==> src/rtl/xy_switch_scheduler_pkg.sv <==
// Shared definitions for the mesh-router scheduler.
//   - Port index constants (fixed 5-port encoding).
//   - FSM state encoding.
package xy_switch_scheduler_pkg;

  localparam int PORT_LOCAL = 0;
  localparam int PORT_NORTH = 1;
  localparam int PORT_EAST  = 2;
  localparam int PORT_SOUTH = 3;
  localparam int PORT_WEST  = 4;

  typedef enum logic {
    IDLE  = 1'b0,
    GRANT = 1'b1
  } state_e;

endpackage

==> src/rtl/xy_switch_scheduler_route.sv <==
// xy_route_calc: combinational XY dimension-order route for one input.
//   dst_x_i / dst_y_i : destination coordinates of the waiting flit
//   port_o            : output port index (0=L,1=N,2=E,3=S,4=W)
// X is resolved before Y; all comparisons are unsigned.
module xy_route_calc
  import xy_switch_scheduler_pkg::*;
#(
  parameter int X_W      = 2,
  parameter int Y_W      = 2,
  parameter int ROUTER_X = 0,
  parameter int ROUTER_Y = 0,
  parameter int SEL_W    = 3
) (
  input  logic [X_W-1:0]   dst_x_i,
  input  logic [Y_W-1:0]   dst_y_i,
  output logic [SEL_W-1:0] port_o
);

  localparam logic [X_W-1:0] RX = X_W'(ROUTER_X);
  localparam logic [Y_W-1:0] RY = Y_W'(ROUTER_Y);

  always_comb begin
    port_o = SEL_W'(PORT_LOCAL);
    if (dst_x_i > RX)      port_o = SEL_W'(PORT_EAST);
    else if (dst_x_i < RX) port_o = SEL_W'(PORT_WEST);
    else if (dst_y_i > RY) port_o = SEL_W'(PORT_NORTH);
    else if (dst_y_i < RY) port_o = SEL_W'(PORT_SOUTH);
  end

endmodule

==> src/rtl/xy_switch_scheduler.sv <==
// xy_switch_scheduler: per-router round-robin scheduler with XY routing.
//   clk_i, rst_ni   : clock, async active-low reset
//   vld_input_i     : per-input "flit waiting" flags
//   dst_x_i/dst_y_i : packed per-input destinations, input i at [i*W +: W]
//   full_i          : per-output full flags
//   wr_en_i         : per-output write strobes (transfer done)
//   mux_in_sel_o    : granted input (qualify with grant_vld_o)
//   mux_out_sel_o   : routed output (qualify with grant_vld_o)
//   grant_vld_o     : selects valid
//   grant_o         : one-hot granted input, zero when not valid
// One grant per round with a one-cycle IDLE bubble between grants. A grant
// whose output stays full for STALL_MAX cycles is released (0 disables).
module xy_switch_scheduler
  import xy_switch_scheduler_pkg::*;
#(
  parameter int PORT_N    = 5,
  parameter int X_W       = 2,
  parameter int Y_W       = 2,
  parameter int ROUTER_X  = 0,
  parameter int ROUTER_Y  = 0,
  parameter int STALL_MAX = 8
) (
  input  logic                      clk_i,
  input  logic                      rst_ni,
  input  logic [PORT_N-1:0]         vld_input_i,
  input  logic [PORT_N*X_W-1:0]     dst_x_i,
  input  logic [PORT_N*Y_W-1:0]     dst_y_i,
  input  logic [PORT_N-1:0]         full_i,
  input  logic [PORT_N-1:0]         wr_en_i,
  output logic [$clog2(PORT_N)-1:0] mux_in_sel_o,
  output logic [$clog2(PORT_N)-1:0] mux_out_sel_o,
  output logic                      grant_vld_o,
  output logic [PORT_N-1:0]         grant_o
);

  localparam int SEL_W = $clog2(PORT_N);
  // $clog2(1) is 0, so keep at least one bit when release is disabled.
  localparam int CNT_W = (STALL_MAX > 0) ? $clog2(STALL_MAX + 1) : 1;
  localparam logic [CNT_W-1:0] STALL_LAST = CNT_W'((STALL_MAX > 0) ? STALL_MAX - 1 : 0);

  // Routes for every input are precomputed; the grant just muxes one.
  logic [PORT_N-1:0][SEL_W-1:0] route;

  for (genvar g = 0; g < PORT_N; g++) begin : g_route
    xy_route_calc #(
      .X_W      (X_W),
      .Y_W      (Y_W),
      .ROUTER_X (ROUTER_X),
      .ROUTER_Y (ROUTER_Y),
      .SEL_W    (SEL_W)
    ) u_route (
      .dst_x_i (dst_x_i[g*X_W +: X_W]),
      .dst_y_i (dst_y_i[g*Y_W +: Y_W]),
      .port_o  (route[g])
    );
  end

  state_e            state_q, state_d;
  logic [SEL_W-1:0]  rr_ptr_q, rr_ptr_d;
  logic [CNT_W-1:0]  stall_cnt_q, stall_cnt_d;
  logic [SEL_W-1:0]  in_sel_q, in_sel_d;
  logic [SEL_W-1:0]  out_sel_q, out_sel_d;
  logic              grant_vld_q, grant_vld_d;
  logic [PORT_N-1:0] grant_q, grant_d;

  // Round-robin search: first valid input at or after rr_ptr, wrapping.
  logic             found;
  logic [SEL_W-1:0] pick;
  int               idx;

  always_comb begin
    found = 1'b0;
    pick  = '0;
    idx   = 0;
    for (int k = 0; k < PORT_N; k++) begin
      idx = int'(rr_ptr_q) + k;
      if (idx >= PORT_N) idx = idx - PORT_N;
      if (!found && vld_input_i[idx]) begin
        found = 1'b1;
        pick  = SEL_W'(idx);
      end
    end
  end

  // Pointer after the current grant; explicit wrap for non-power-of-2 PORT_N.
  logic [SEL_W-1:0] rr_next;
  assign rr_next = (in_sel_q == SEL_W'(PORT_N - 1)) ? '0 : in_sel_q + 1'b1;

  logic wr_hit, out_full, stall_hit;
  assign wr_hit    = wr_en_i[out_sel_q];
  assign out_full  = full_i[out_sel_q];
  assign stall_hit = (STALL_MAX != 0) && out_full && (stall_cnt_q == STALL_LAST);

  always_comb begin
    state_d     = state_q;
    rr_ptr_d    = rr_ptr_q;
    stall_cnt_d = stall_cnt_q;
    in_sel_d    = in_sel_q;
    out_sel_d   = out_sel_q;
    grant_vld_d = grant_vld_q;
    grant_d     = grant_q;
    unique case (state_q)
      IDLE: begin
        if (found) begin
          state_d       = GRANT;
          in_sel_d      = pick;
          out_sel_d     = route[pick];
          grant_vld_d   = 1'b1;
          grant_d       = '0;
          grant_d[pick] = 1'b1;
          stall_cnt_d   = '0;
        end
      end
      GRANT: begin
        // Transfer outranks withdrawal, which outranks the stall release.
        if (wr_hit) begin
          state_d     = IDLE;
          rr_ptr_d    = rr_next;
          grant_vld_d = 1'b0;
          grant_d     = '0;
        end else if (!vld_input_i[in_sel_q]) begin
          state_d     = IDLE;
          grant_vld_d = 1'b0;
          grant_d     = '0;
        end else if (stall_hit) begin
          state_d     = IDLE;
          rr_ptr_d    = rr_next;
          grant_vld_d = 1'b0;
          grant_d     = '0;
        end else if (out_full) begin
          if (stall_cnt_q != '1) stall_cnt_d = stall_cnt_q + 1'b1;
        end else begin
          stall_cnt_d = '0;
        end
      end
      default: state_d = IDLE;
    endcase
  end

  always_ff @(posedge clk_i or negedge rst_ni) begin
    if (!rst_ni) begin
      state_q     <= IDLE;
      rr_ptr_q    <= '0;
      stall_cnt_q <= '0;
      in_sel_q    <= '0;
      out_sel_q   <= '0;
      grant_vld_q <= 1'b0;
      grant_q     <= '0;
    end else begin
      state_q     <= state_d;
      rr_ptr_q    <= rr_ptr_d;
      stall_cnt_q <= stall_cnt_d;
      in_sel_q    <= in_sel_d;
      out_sel_q   <= out_sel_d;
      grant_vld_q <= grant_vld_d;
      grant_q     <= grant_d;
    end
  end

  assign mux_in_sel_o  = in_sel_q;
  assign mux_out_sel_o = out_sel_q;
  assign grant_vld_o   = grant_vld_q;
  assign grant_o       = grant_q;

endmodule

==> config.mk <==
export PLATFORM = asap7
export DESIGN_NAME = xy_switch_scheduler
export DESIGN_NICKNAME = d
export VERILOG_FILES = /design/src/rtl/xy_switch_scheduler_pkg.sv /design/src/rtl/xy_switch_scheduler_route.sv /design/src/rtl/xy_switch_scheduler.sv
export SDC_FILE = /design/constraint.sdc
export NUM_CORES = 1
export LEC_CHECK = 0
export BUFFER_PORTS_ARGS = -buffer_cell BUFx2_ASAP7_75t_R
export CORE_MARGIN = 2
export CORE_UTILIZATION = 40
export CORNER = BC
export CTS_CLUSTER_SIZE = 20
export DETAILED_ROUTE_END_ITERATION = 8
export GPL_ROUTABILITY_DRIVEN = 0
export SLEW_MARGIN = 20
export SYNTH_ARGS = -nofsm -noshare
export SYNTH_HDL_FRONTEND = slang
export SYNTH_SLANG_ARGS = --single-unit
==> constraint.sdc <==
# times in ps, capacitances in fF
create_clock -name clk_i -period 492 [get_ports clk_i]
set_clock_uncertainty 5 [all_clocks]
set_input_delay 147.6 -clock clk_i [delete_from_list [all_inputs] [get_ports clk_i]]
set_output_delay 147.6 -clock clk_i [all_outputs]
set_load 1 [all_outputs]
==> qor.csv, run 1 <==
stage;metric;value;unit
setup_path;CP Capture Type;register;
clocking;Reg clk slew, reported paths;26;ps
setup_path;critical path type;in2reg;
final_layout;area delta synth->final;16.6;%
clocking;Skew-Pair Late Insertion Delay;34;ps
global_route;M2 Usage GRT;13.3;%
setup_path;Critical Path Source Type;input port;
detailed_routing;via total after detailed routing;2397;
logic_synthesis;Seq cells post-synth;19;
hold_path;hold depth;1;
logic_synthesis;post-synthesis simple-gate area fraction;29.9;%
timing;fmax;2540;MHz
detailed_routing;Pre-antenna DRT Iters;3;
timing;Slew headroom;67.7;%
logic_synthesis;post-synthesis xor/xnor area fraction;2.15;%
logic_synthesis;top cell type's share of synthesized area;24.2;%
setup_path;R2R Setup Slk;121;ps
flow_run;Max Cap Violations;0;
final_layout;Layout Utilization;48.7;%
floorplan;Core Box Area;71.4;µm²
detailed_routing;final wirelength;663;µm
hold_path;HP Start;grant_vld_o$_DFFE_PN0P_;
logic_synthesis;area leader, netlist;DFFASRHQNx1;
clocking;setup repair bufs after CTS;0;
timing;fin crit period;394;ps
floorplan;FP Rows;31;
setup_path;worst flop-to-flop path startpoint;rr_ptr_q[1]$_DFFE_PN0P_;
detailed_routing;Routed Antenna Nets;0;
final_layout;Antenna diodes;0;
setup_path;Crit. Startpoint;vld_input_i[3];
global_route;global route overflow;0;
clocking;cts bufs inserted;3;
setup_path;Crit-path slowest cell;AND4x2;
placement;Placed Cells;361;
timing;# setup viols final;0;
clocking;cts-stage hold buffer count;0;
floorplan;Ports;49;
clocking;TritonCTS clock tree;built;
outcome;status;complete, no violations;
floorplan;DIE AREA;160;µm²
global_route;M4 Track Usage GR;1.69;%
floorplan;Die W;12.6;µm
global_route;pin count of the biggest net entering global routing;24;
timing;final setup TNS;0;ps
floorplan;initial core utilization;41.7;%
setup_path;worst path required time;509;ps
final_layout;Nets;341;
setup_path;critical path fanouts, max;11;
global_route;GRT Util Overall;4.97;%
clocking;Root Driver;BUFx2;
setup_path;reg2reg end;stall_cnt_q[3]$_DFFE_PN0P_;
logic_synthesis;adder-cell area share of the yosys netlist;0;%
timing;final hold vios;0;
clocking;Max Buffers Root-to-Sink;2;
global_route;M3 usage;8.26;%
timing;Slew @ Worst Pin;103;ps
clocking;htree depth;1;
power;Tot Pwr;0.000752;W
power;maximum VDD drop;4.13;mV
logic_synthesis;top cells by count, synth;AO21x1 (26), AND2x2 (24), INVx1 (22);
logic_synthesis;Synth area leaders;DFFASRHQNx1 (24%), AO21x1 (7.6%), AND2x2 (7.0%);
detailed_routing;Via density;6.57;
detailed_routing;DRC viols;0;
setup_path;critical-path cell list;BUFx2, AND2x2, AO211x2, AO32x1, NOR3x1, NAND3x1, OR4x1, AND4x2, OR3x1, AND5x1, OR3x2;
logic_synthesis;Main synth FF type;DFFASRHQNx1;
clocking;# resized after CTS;0;
hold_path;Min-Delay Endpoint;grant_vld_o$_DFFE_PN0P_;
global_route;first-pass GRT wire length;1080;µm
timing;RSZ-0062 raised after global routing;no;
logic_synthesis;YS warnings;1;
hold_path;Hold Path Class;reg2reg;
timing;final worst-path cycle share;80.1;%
setup_path;r2r worst-path depth;11;
setup_path;delay of the slowest critical-path stage;42;ps
final_layout;layout cell share with drive strength beyond 1;37.3;%
logic_synthesis;top-count cell post-synth;AO21x1;
setup_path;worst path arrival time;412;ps
logic_synthesis;register area share after synthesis;24.2;%
logic_synthesis;Post-Syn Area;29.8;µm²
logic_synthesis;main combinational cell family by area after synthesis;compound AO/OA/AOI/OAI gates;
power;Leak Pwr;18.4;nW
power;pwr dens;21700;mW/mm²
placement;buffers added on ports;45;
placement;HPWL after DPL;513;µm
global_route;global routing's busiest layer;M2;
logic_synthesis;Netlist cell types;39;
logic_synthesis;asr flop ratio synth;100;%
detailed_routing;DRC marker count from the first detailed-route iteration;60;
logic_synthesis;syn avg cell area;0.119;µm²
final_layout;Finished Layout Cells;365;
logic_synthesis;complex-gate fraction of the synthesized area;34.1;%
logic_synthesis;Post-Syn Instances;250;
detailed_routing;wire length per cell;1.82;µm
timing;Max Transition Viols Final;0;
clocking;CTS Sinks;19;
floorplan;Die Ht;12.6;µm
global_route;number of global-route vias before repair;2154;
[power breakdown]
group / internal, W / switching [W] / total, W
clock: 0.0000220 / 0.0000191 / 0.0000411
sequential: 0.0000878 / 0.0000342 / 0.000122
combinational: 0.000268 / 0.000321 / 0.000589
total: 0.000378 / 0.000375 / 0.000752
[area by class of cell]
| type | count | area (µm²) |
|---|---|---|
| fillers | 416 | 36.7 |
| multi-input cells | 188 | 19.7 |
| flip-flops and latches | 19 | 7.20 |
| repair buffers | 48 | 3.54 |
| well taps | 62 | 1.81 |
| inverters | 24 | 1.12 |
| tie cells | 20 | 0.875 |
| clock buffers | 4 | 0.452 |
[metrics by stage]
| stage | hold slack [ps] | setup slack, ps | area (µm²) |
|---|---|---|---|
| 6_report | 33.6 | 97.9 | 34.7 |
| 5_1_grt | 35.1 | 89.3 | 34.7 |
| 4_1_cts | 34.1 | 99.0 | 34.7 |
| 3_5_place_dp | 33.8 | 61.6 | 34.3 |
| 3_3_place_gp | 33.2 | 62.1 | 34.3 |
| 2_1_floorplan | 32.0 | 94.8 | 30.6 |
[flip-flops by register name, indices dropped and copies added (netlist names)]
name,count
grant_o,5
grant_vld_o,1
mux_in_sel_o,3
mux_out_sel_o,2
rr_ptr_q,3
stall_cnt_q,4
state_q,1
[routing by layer]
metal,routed length (µm),up-vias
M2,311,1299
M7,0,-
M6,0,0
M1,-,963
M3,266,123
M5,17,0
M4,67,12
[worst max-delay path, delay by kind of cell]
kind / cells / cell delay, ps
buffers and inverters: 1 / 18
and+or+nand+nor: 8 / 198
AOI/OAI and AO/OA: 2 / 44
[cell families after synthesis]
logic type             after synthesis
AND/OR/NAND/NOR                     98
XOR/XNOR                             4
other                                2
flip-flops                          19
buffers and inverters               41
AO/OA/AOI/OAI                       86
[cell usage in the layout, fill, tap and decap left out, drive strengths merged, types with 9 or more instances in the layout]
master and n:
AND2 24, AND3 10, AO21 26, AOI21 11, BUF 52, DFFASRHQN 19, INV 24, NAND2 17
NOR2 16, OA21 9, OA211 9, OR3 13, TIEHI 19
[how the worst max path moves through the flow]
stage	cells after the start	to
after global placement	11	stall_cnt_q[3]$_DFFE_PN0P_
after CTS	11	stall_cnt_q[3]$_DFFE_PN0P_
after detailed placement	11	stall_cnt_q[2]$_DFFE_PN0P_
final	11	mux_out_sel_o[1]$_DFFE_PN0P_
after floorplan	12	mux_out_sel_o[0]$_DFFE_PN0P_
after global routing	11	stall_cnt_q[3]$_DFFE_PN0P_
(Power assumes the default switching activity.)
==> run 2, diff against run 1 <==
--- a/config.mk
+++ b/config.mk
@@ -5,6 +5,7 @@
 export SDC_FILE = /design/constraint.sdc
 export NUM_CORES = 1
 export LEC_CHECK = 0
+export ABC_AREA = 1
 export BUFFER_PORTS_ARGS = -buffer_cell BUFx2_ASAP7_75t_R
 export CORE_MARGIN = 2
 export CORE_UTILIZATION = 40
==> constraint.sdc (replaced) <==
# times in ps, capacitances in fF
create_clock -name clk_i -period 400 [get_ports clk_i]
set_clock_uncertainty 5 [all_clocks]
set_input_delay 120 -clock clk_i [delete_from_list [all_inputs] [get_ports clk_i]]
set_output_delay 120 -clock clk_i [all_outputs]
set_load 1 [all_outputs]
==> run 2 against run 1 <==
Compared with the run above: worst setup slack worse by 42 ps; core utilization up 0.49 points; non-clock buffer count up 2; global-route usage up 0.062 points; highest routed layer unchanged.
==> qor.csv, run 2 <==
stage;metric;value;unit;change
final_layout;max FFs per register;5;;unchanged
setup_path;CP Capture Type;register;;
logic_synthesis;Synth area leaders;DFFASRHQNx1 (21%), NOR2x1 (10%), NAND2x1 (8.4%);;
logic_synthesis;YS warnings;1;;unchanged
final_layout;Finished Layout Cells;439;;+20%
logic_synthesis;top cell type's share of synthesized area;21.0;%;-3.2 points
clocking;# resized after CTS;0;;unchanged
logic_synthesis;main combinational cell family by area after synthesis;simple AND/OR/NAND/NOR gates;;
hold_path;Hold Path Class;reg2reg;;
clocking;Reg clk slew, reported paths;24;ps;-2 ps
setup_path;Crit. Startpoint;rr_ptr_q[2]$_DFFE_PN0P_;;
placement;HPWL after DPL;630;µm;+23%
logic_synthesis;Main synth FF type;DFFASRHQNx1;;
final_layout;Nets;411;;+21%
detailed_routing;final wirelength;714;µm;+7.7%
logic_synthesis;top-count cell post-synth;INVx1;;
final_layout;Antenna diodes;0;;unchanged
detailed_routing;via total after detailed routing;2634;;+9.9%
clocking;CTS Sinks;19;;unchanged
clocking;setup repair bufs after CTS;0;;unchanged
global_route;GRT Util Overall;5.04;%;+0.062 points
timing;RSZ-0062 raised after global routing;no;;
global_route;pin count of the biggest net entering global routing;20;;-17%
clocking;Root Driver;BUFx2;;
setup_path;critical path fanouts, max;6;;-5
timing;final worst-path cycle share;86.0;%;
logic_synthesis;adder-cell area share of the yosys netlist;0;%;unchanged
setup_path;worst flop-to-flop path startpoint;rr_ptr_q[2]$_DFFE_PN0P_;;
detailed_routing;Via density;6.00;;-8.6%
timing;final hold vios;0;;unchanged
logic_synthesis;asr flop ratio synth;100;%;unchanged
final_layout;most common cell after layout, fill and taps aside;INVx1;;
final_layout;commonest non-fill, non-tap cells in the layout;INVx1 (56), BUFx2 (48), NOR2x1 (40);;
clocking;TritonCTS clock tree;built;;
timing;fin crit period;344;ps;
setup_path;Critical Path Source Type;register;;
flow_run;Max Cap Violations;0;;unchanged
logic_synthesis;Seq cells post-synth;19;;unchanged
setup_path;worst path required time;417;ps;-92 ps
logic_synthesis;Post-Syn Area;34.4;µm²;+15%
timing;# setup viols final;0;;unchanged
placement;Post-DP Area;39.7;µm²;+16%
floorplan;Core Box Area;81.8;µm²;+15%
detailed_routing;Routed Antenna Nets;0;;unchanged
detailed_routing;Pre-antenna DRT Iters;4;;+1
floorplan;FP Rows;33;;+6.5%
timing;fmax;2910;MHz;
final_layout;area delta synth->final;17.0;%;
placement;buffers added on ports;45;;unchanged
final_layout;layout cell share with drive strength beyond 1;26.8;%;-10 points
setup_path;worst path arrival time;361;ps;-50 ps
global_route;global route overflow;0;;unchanged
hold_path;HP Start;grant_vld_o$_DFFE_PN0P_;;
detailed_routing;DRC marker count from the first detailed-route iteration;31;;-48%
clocking;cts bufs inserted;3;;unchanged
timing;final setup TNS;0;ps;unchanged
logic_synthesis;register area share after synthesis;21.0;%;-3.2 points
clocking;Skew-Pair Late Insertion Delay;34;ps;about the same
floorplan;Die Ht;13.3;µm;+5.0%
logic_synthesis;Post-Syn Instances;310;;+24%
logic_synthesis;post-synthesis simple-gate area fraction;35.0;%;+5.0 points
logic_synthesis;area leader, netlist;DFFASRHQNx1;;
logic_synthesis;complex-gate fraction of the synthesized area;30.0;%;-4.2 points
setup_path;critical path type;reg2reg;;
logic_synthesis;post-synthesis xor/xnor area fraction;2.42;%;+0.27 points
detailed_routing;wire length per cell;1.63;µm;-10%
placement;Placed Cells;435;;+20%
logic_synthesis;top cells by count, synth;INVx1 (56), NOR2x1 (40), NAND2x1 (33);;
outcome;status;complete, no violations;;
clocking;cts-stage hold buffer count;0;;unchanged
floorplan;DIE AREA;176;µm²;+10%
clocking;Max Buffers Root-to-Sink;2;;unchanged
timing;Slew @ Worst Pin;81.9;ps;-21.4 ps
final_layout;Final Instance Area;40.2;µm²;+16%
logic_synthesis;Netlist cell types;32;;-18%
floorplan;Ports;49;;unchanged
global_route;first-pass GRT wire length;1200;µm;+10%
floorplan;Die W;13.3;µm;+5.0%
logic_synthesis;syn avg cell area;0.111;µm²;-7.0%
detailed_routing;DRC viols;0;;unchanged
clocking;htree depth;1;;unchanged
global_route;number of global-route vias before repair;2553;;+19%
timing;Max Transition Viols Final;0;;unchanged
floorplan;initial core utilization;42.0;%;+0.26 points
timing;Slew headroom;74.4;%;+6.7 points
-- run 2: changes by cell type after synthesis, sizes merged, moves of 11 or more --
cell / previous run / this run
OR3: 13 / 0
AOI21: 11 / 22
NOR2: 16 / 45
AND2: 24 / 6
NAND3: 1 / 12
OAI21: 8 / 24
INV: 24 / 63
NAND2: 17 / 38
-- run 2: cell type report --
| cell class | count | area (µm²) |
|---|---|---|
| fill | 497 | 41.6 |
| multi-input combinational | 217 | 23.1 |
| sequential | 19 | 7.20 |
| timing repair buffer | 50 | 3.72 |
| inverter | 63 | 2.89 |
| tap | 66 | 1.92 |
| tie | 20 | 0.875 |
| clock buffer | 4 | 0.452 |
-- run 2: path summary, 6_finish.rpt --
kind,end,slack (ps),cells after the start
max reg2reg,mux_out_sel_o[1]$_DFFE_PN0P_,56,16
min in group asynchronous,stall_cnt_q[3]$_DFFE_PN0P_,83,1
min reg2reg,grant_vld_o$_DFFE_PN0P_,42,2
max,mux_out_sel_o[1]$_DFFE_PN0P_,56,16
max in group asynchronous,mux_in_sel_o[0]$_DFFE_PN0P_,291,1
min,grant_vld_o$_DFFE_PN0P_,42,2
-- run 2: kinds of logic (layout without fill, tap and decap cells) --
group | after synthesis | in the layout
other | 2 | 20
and+or+nand+nor | 117 | 117
DFF | 19 | 19
AOI/OAI and AO/OA | 95 | 95
xor gates and xnor gates | 5 | 5
buffers and inverters | 72 | 117
-- run 2: metal layers --
layer  global-route usage [%]  wire length (µm)
M4                       1.07                40
M6                          0                 0
M3                       9.82               339
M7                          0                 0
M2                       11.2               288
M5                       2.39                46
-- run 2: critical path: stages, from the launching register on --
cell and delay (ps):
DFFASRHQNx1 64, BUFx3 27, INVx2 13, OA21x2 27, NOR2x1 16, AOI21x1 14
OAI21x1 18, INVx2 14, NOR2x2 18, NAND2x2 16, NOR2x2 11, NAND2x1 10
NAND2x1 9, AOI21x1 24, INVx3 11, AO21x1 19, OAI21x1 9
-- run 2: stage by stage --
| stage | hold WS, ps | worst slack (ps) | util, % |
|---|---|---|---|
| after CTS | 41.9 | 58.5 | 49.1 |
| after global placement | 40.5 | 32.7 | 48.6 |
| after global routing | 43.9 | 43.9 | 49.1 |
| final | 41.8 | 56.0 | 49.1 |
| after floorplan | 41.5 | 44.3 | - |
| after detailed placement | 41.6 | 31.9 | 48.6 |
Power of run 2 is not shown: default switching activity piles up to over one toggle a cycle in this logic, so the estimate is an artifact.
==> run 3, diff against run 2 <==
--- a/config.mk
+++ b/config.mk
@@ -7,12 +7,13 @@
 export LEC_CHECK = 0
 export ABC_AREA = 1
 export BUFFER_PORTS_ARGS = -buffer_cell BUFx2_ASAP7_75t_R
-export CORE_MARGIN = 2
+export CORE_MARGIN = 1
 export CORE_UTILIZATION = 40
 export CORNER = BC
 export CTS_CLUSTER_SIZE = 20
 export DETAILED_ROUTE_END_ITERATION = 8
 export GPL_ROUTABILITY_DRIVEN = 0
+export RECOVER_POWER = 50
 export SLEW_MARGIN = 20
 export SYNTH_ARGS = -nofsm -noshare
 export SYNTH_HDL_FRONTEND = slang
==> run 3 against run 2 <==
Compared with the run above: non-clock buffer count down 1; count of clock-buffer cells in the layout unchanged; global-route usage grew 2.0 points; wire length decreased by 3.8%; worst setup slack lost 6.1 ps; first-iteration DRC count rose by 58%; final cell count grew 0.23%; core utilization is 1.8 points lower; worst hold slack gained 1.1 ps.
==> qor.csv, run 3 (synthesized netlist as in run 2, its figures left out) <==
stage;metric;value;unit;change
global_route;number of global-route vias before repair;2643;;+3.5%
clocking;TritonCTS clock tree;built;;
clocking;cts bufs inserted;3;;unchanged
floorplan;Die Ht;11.3;µm;-15%
detailed_routing;DRC viols;0;;unchanged
timing;final worst-path cycle share;87.5;%;+1.5 points
setup_path;critical path fanouts, max;10;;+4
clocking;Reg clk slew, reported paths;26;ps;+2 ps
floorplan;Die W;11.3;µm;-15%
detailed_routing;M3 WL;352;µm;+3.8%
clocking;setup repair bufs after CTS;0;;unchanged
global_route;global route overflow;0;;unchanged
clocking;Skew-Pair Late Insertion Delay;34;ps;about the same
detailed_routing;Pre-antenna DRT Iters;3;;-1
final_layout;layout cell share with drive strength beyond 1;26.6;%;-0.20 points
setup_path;critical path type;reg2reg;;
timing;Max Transition Viols Final;0;;unchanged
hold_path;HP Start;grant_o[2]$_DFFE_PN0P_;;
final_layout;max FFs per register;5;;unchanged
clocking;cts-stage hold buffer count;0;;unchanged
final_layout;commonest non-fill, non-tap cells in the layout;INVx1 (56), BUFx2 (48), NOR2x1 (40);;
setup_path;Critical Path Source Type;register;;
hold_path;Hold Path Class;reg2reg;;
timing;RSZ-0062 raised after global routing;no;;
detailed_routing;Via density;6.05;;+0.80%
global_route;first-pass GRT wire length;1160;µm;-2.7%
timing;fin crit period;350;ps;+6.13 ps
timing;# setup viols final;0;;unchanged
final_layout;most common cell after layout, fill and taps aside;INVx1;;
clocking;# resized after CTS;0;;unchanged
outcome;status;complete, no violations;;
setup_path;CP Capture Type;register;;
floorplan;FP Rows;34;;+3.0%
timing;final setup TNS;0;ps;unchanged
floorplan;Core Box Area;84.8;µm²;+3.6%
detailed_routing;final wirelength;687;µm;-3.8%
detailed_routing;via total after detailed routing;2661;;+1.0%
detailed_routing;DRC marker count from the first detailed-route iteration;49;;+58%
setup_path;worst path required time;417;ps;about the same
final_layout;Nets;410;;-0.24%
timing;Slew @ Worst Pin;94.1;ps;+12.2 ps
setup_path;R2R Setup Slk;50;ps;-6 ps
floorplan;initial core utilization;40.5;%;-1.5 points
detailed_routing;M2 wire length;262;µm;-9.0%
setup_path;worst flop-to-flop path startpoint;rr_ptr_q[1]$_DFFE_PN0P_;;
final_layout;filler cell count;486;;-2.2%
floorplan;Ports;49;;unchanged
final_layout;area delta synth->final;16.9;%;about the same
global_route;pin count of the biggest net entering global routing;20;;unchanged
placement;buffers added on ports;45;;unchanged
final_layout;sequential cell area;7.20;µm²;unchanged
final_layout;Antenna diodes;0;;unchanged
detailed_routing;M4 wire len;29;µm;-28%
global_route;GRT Util Overall;7.05;%;+2.0 points
final_layout;multi-input combinational cell area;23.1;µm²;unchanged
hold_path;Min-Delay Endpoint;grant_o[2]$_DFFE_PN0P_;;
clocking;Root Driver;BUFx2;;
floorplan;DIE AREA;127;µm²;-28%
timing;Slew headroom;70.6;%;-3.8 points
setup_path;reg2reg end;mux_out_sel_o[1]$_DFFE_PN0P_;;
detailed_routing;Routed Antenna Nets;0;;unchanged
timing;fmax;2860;MHz;-1.8%
placement;HPWL after DPL;586;µm;-7.0%
clocking;Max Buffers Root-to-Sink;2;;unchanged
setup_path;r2r worst-path depth;13;;-3
flow_run;Max Cap Violations;0;;unchanged
hold_path;hold depth;2;;unchanged
detailed_routing;wire length per cell;1.56;µm;-4.0%
clocking;CTS Sinks;19;;unchanged
timing;final hold vios;0;;unchanged
setup_path;worst path arrival time;367;ps;+6 ps
clocking;htree depth;1;;unchanged
[run 3: cell types whose count changed in the layout (fill, tap and decap cells not counted), sizes merged]
cell / delta
BUF: -1
[run 3: metal layers]
layer  track usage [%]  share of wire, %
M2                15.4                38
M3                14.9                51
M4               0.710               4.2
M5                3.12               6.3
M6                   0                 0
M7                   0                 0
[run 3: worst max path at each step]
stage | startpoint | endpoint | slack, ps | cells past startpoint
2_1_floorplan | vld_input_i[3] | mux_out_sel_o[1]$_DFFE_PN0P_ | 44 | 16
3_3_place_gp | vld_input_i[2] | mux_out_sel_o[1]$_DFFE_PN0P_ | 31 | 16
3_5_place_dp | vld_input_i[2] | mux_out_sel_o[1]$_DFFE_PN0P_ | 31 | 16
4_1_cts | rr_ptr_q[1]$_DFFE_PN0P_ | mux_out_sel_o[1]$_DFFE_PN0P_ | 52 | 15
5_1_grt | rr_ptr_q[1]$_DFFE_PN0P_ | mux_out_sel_o[1]$_DFFE_PN0P_ | 33 | 15
6_report | rr_ptr_q[1]$_DFFE_PN0P_ | mux_out_sel_o[1]$_DFFE_PN0P_ | 50 | 13
[run 3: critical path: stages, from the launching register on]
cell	delay, ps
DFFASRHQNx1	80
NAND2x2	36
NOR2x1	24
INVx1	18
OAI21x1	18
NAND2x2	19
NOR2x2	19
NAND3x1	20
NOR2x1	16
NAND2x1	16
NAND2x1	18
NAND3x1	20
AOI21x1	10
OAI21x1	9
[run 3: metrics by stage]
stage               instance area [µm²]  hold slack (ps)  cells  setup slack, ps  util, %
finish                             40.2             42.9    440             49.8     47.4
global route                       40.2             44.8    440             33.0     47.4
CTS                                40.2             43.3    440             52.2     47.4
detailed placement                 39.7             42.9    436             31.3     46.9
global placement                   39.7             42.2    436             31.3     46.9
floorplan                          35.1             41.5    328             44.3        -
[run 3: area by class of cell]
cell class,instances,share of cell area (%)
multi-input combinational,217,57.6
sequential,19,17.9
tap,68,4.94
inverter,63,7.19
clock buffer,4,1.13
tie,20,2.18
timing repair buffer,49,9.04
Power of run 3 is left out for the same reason.
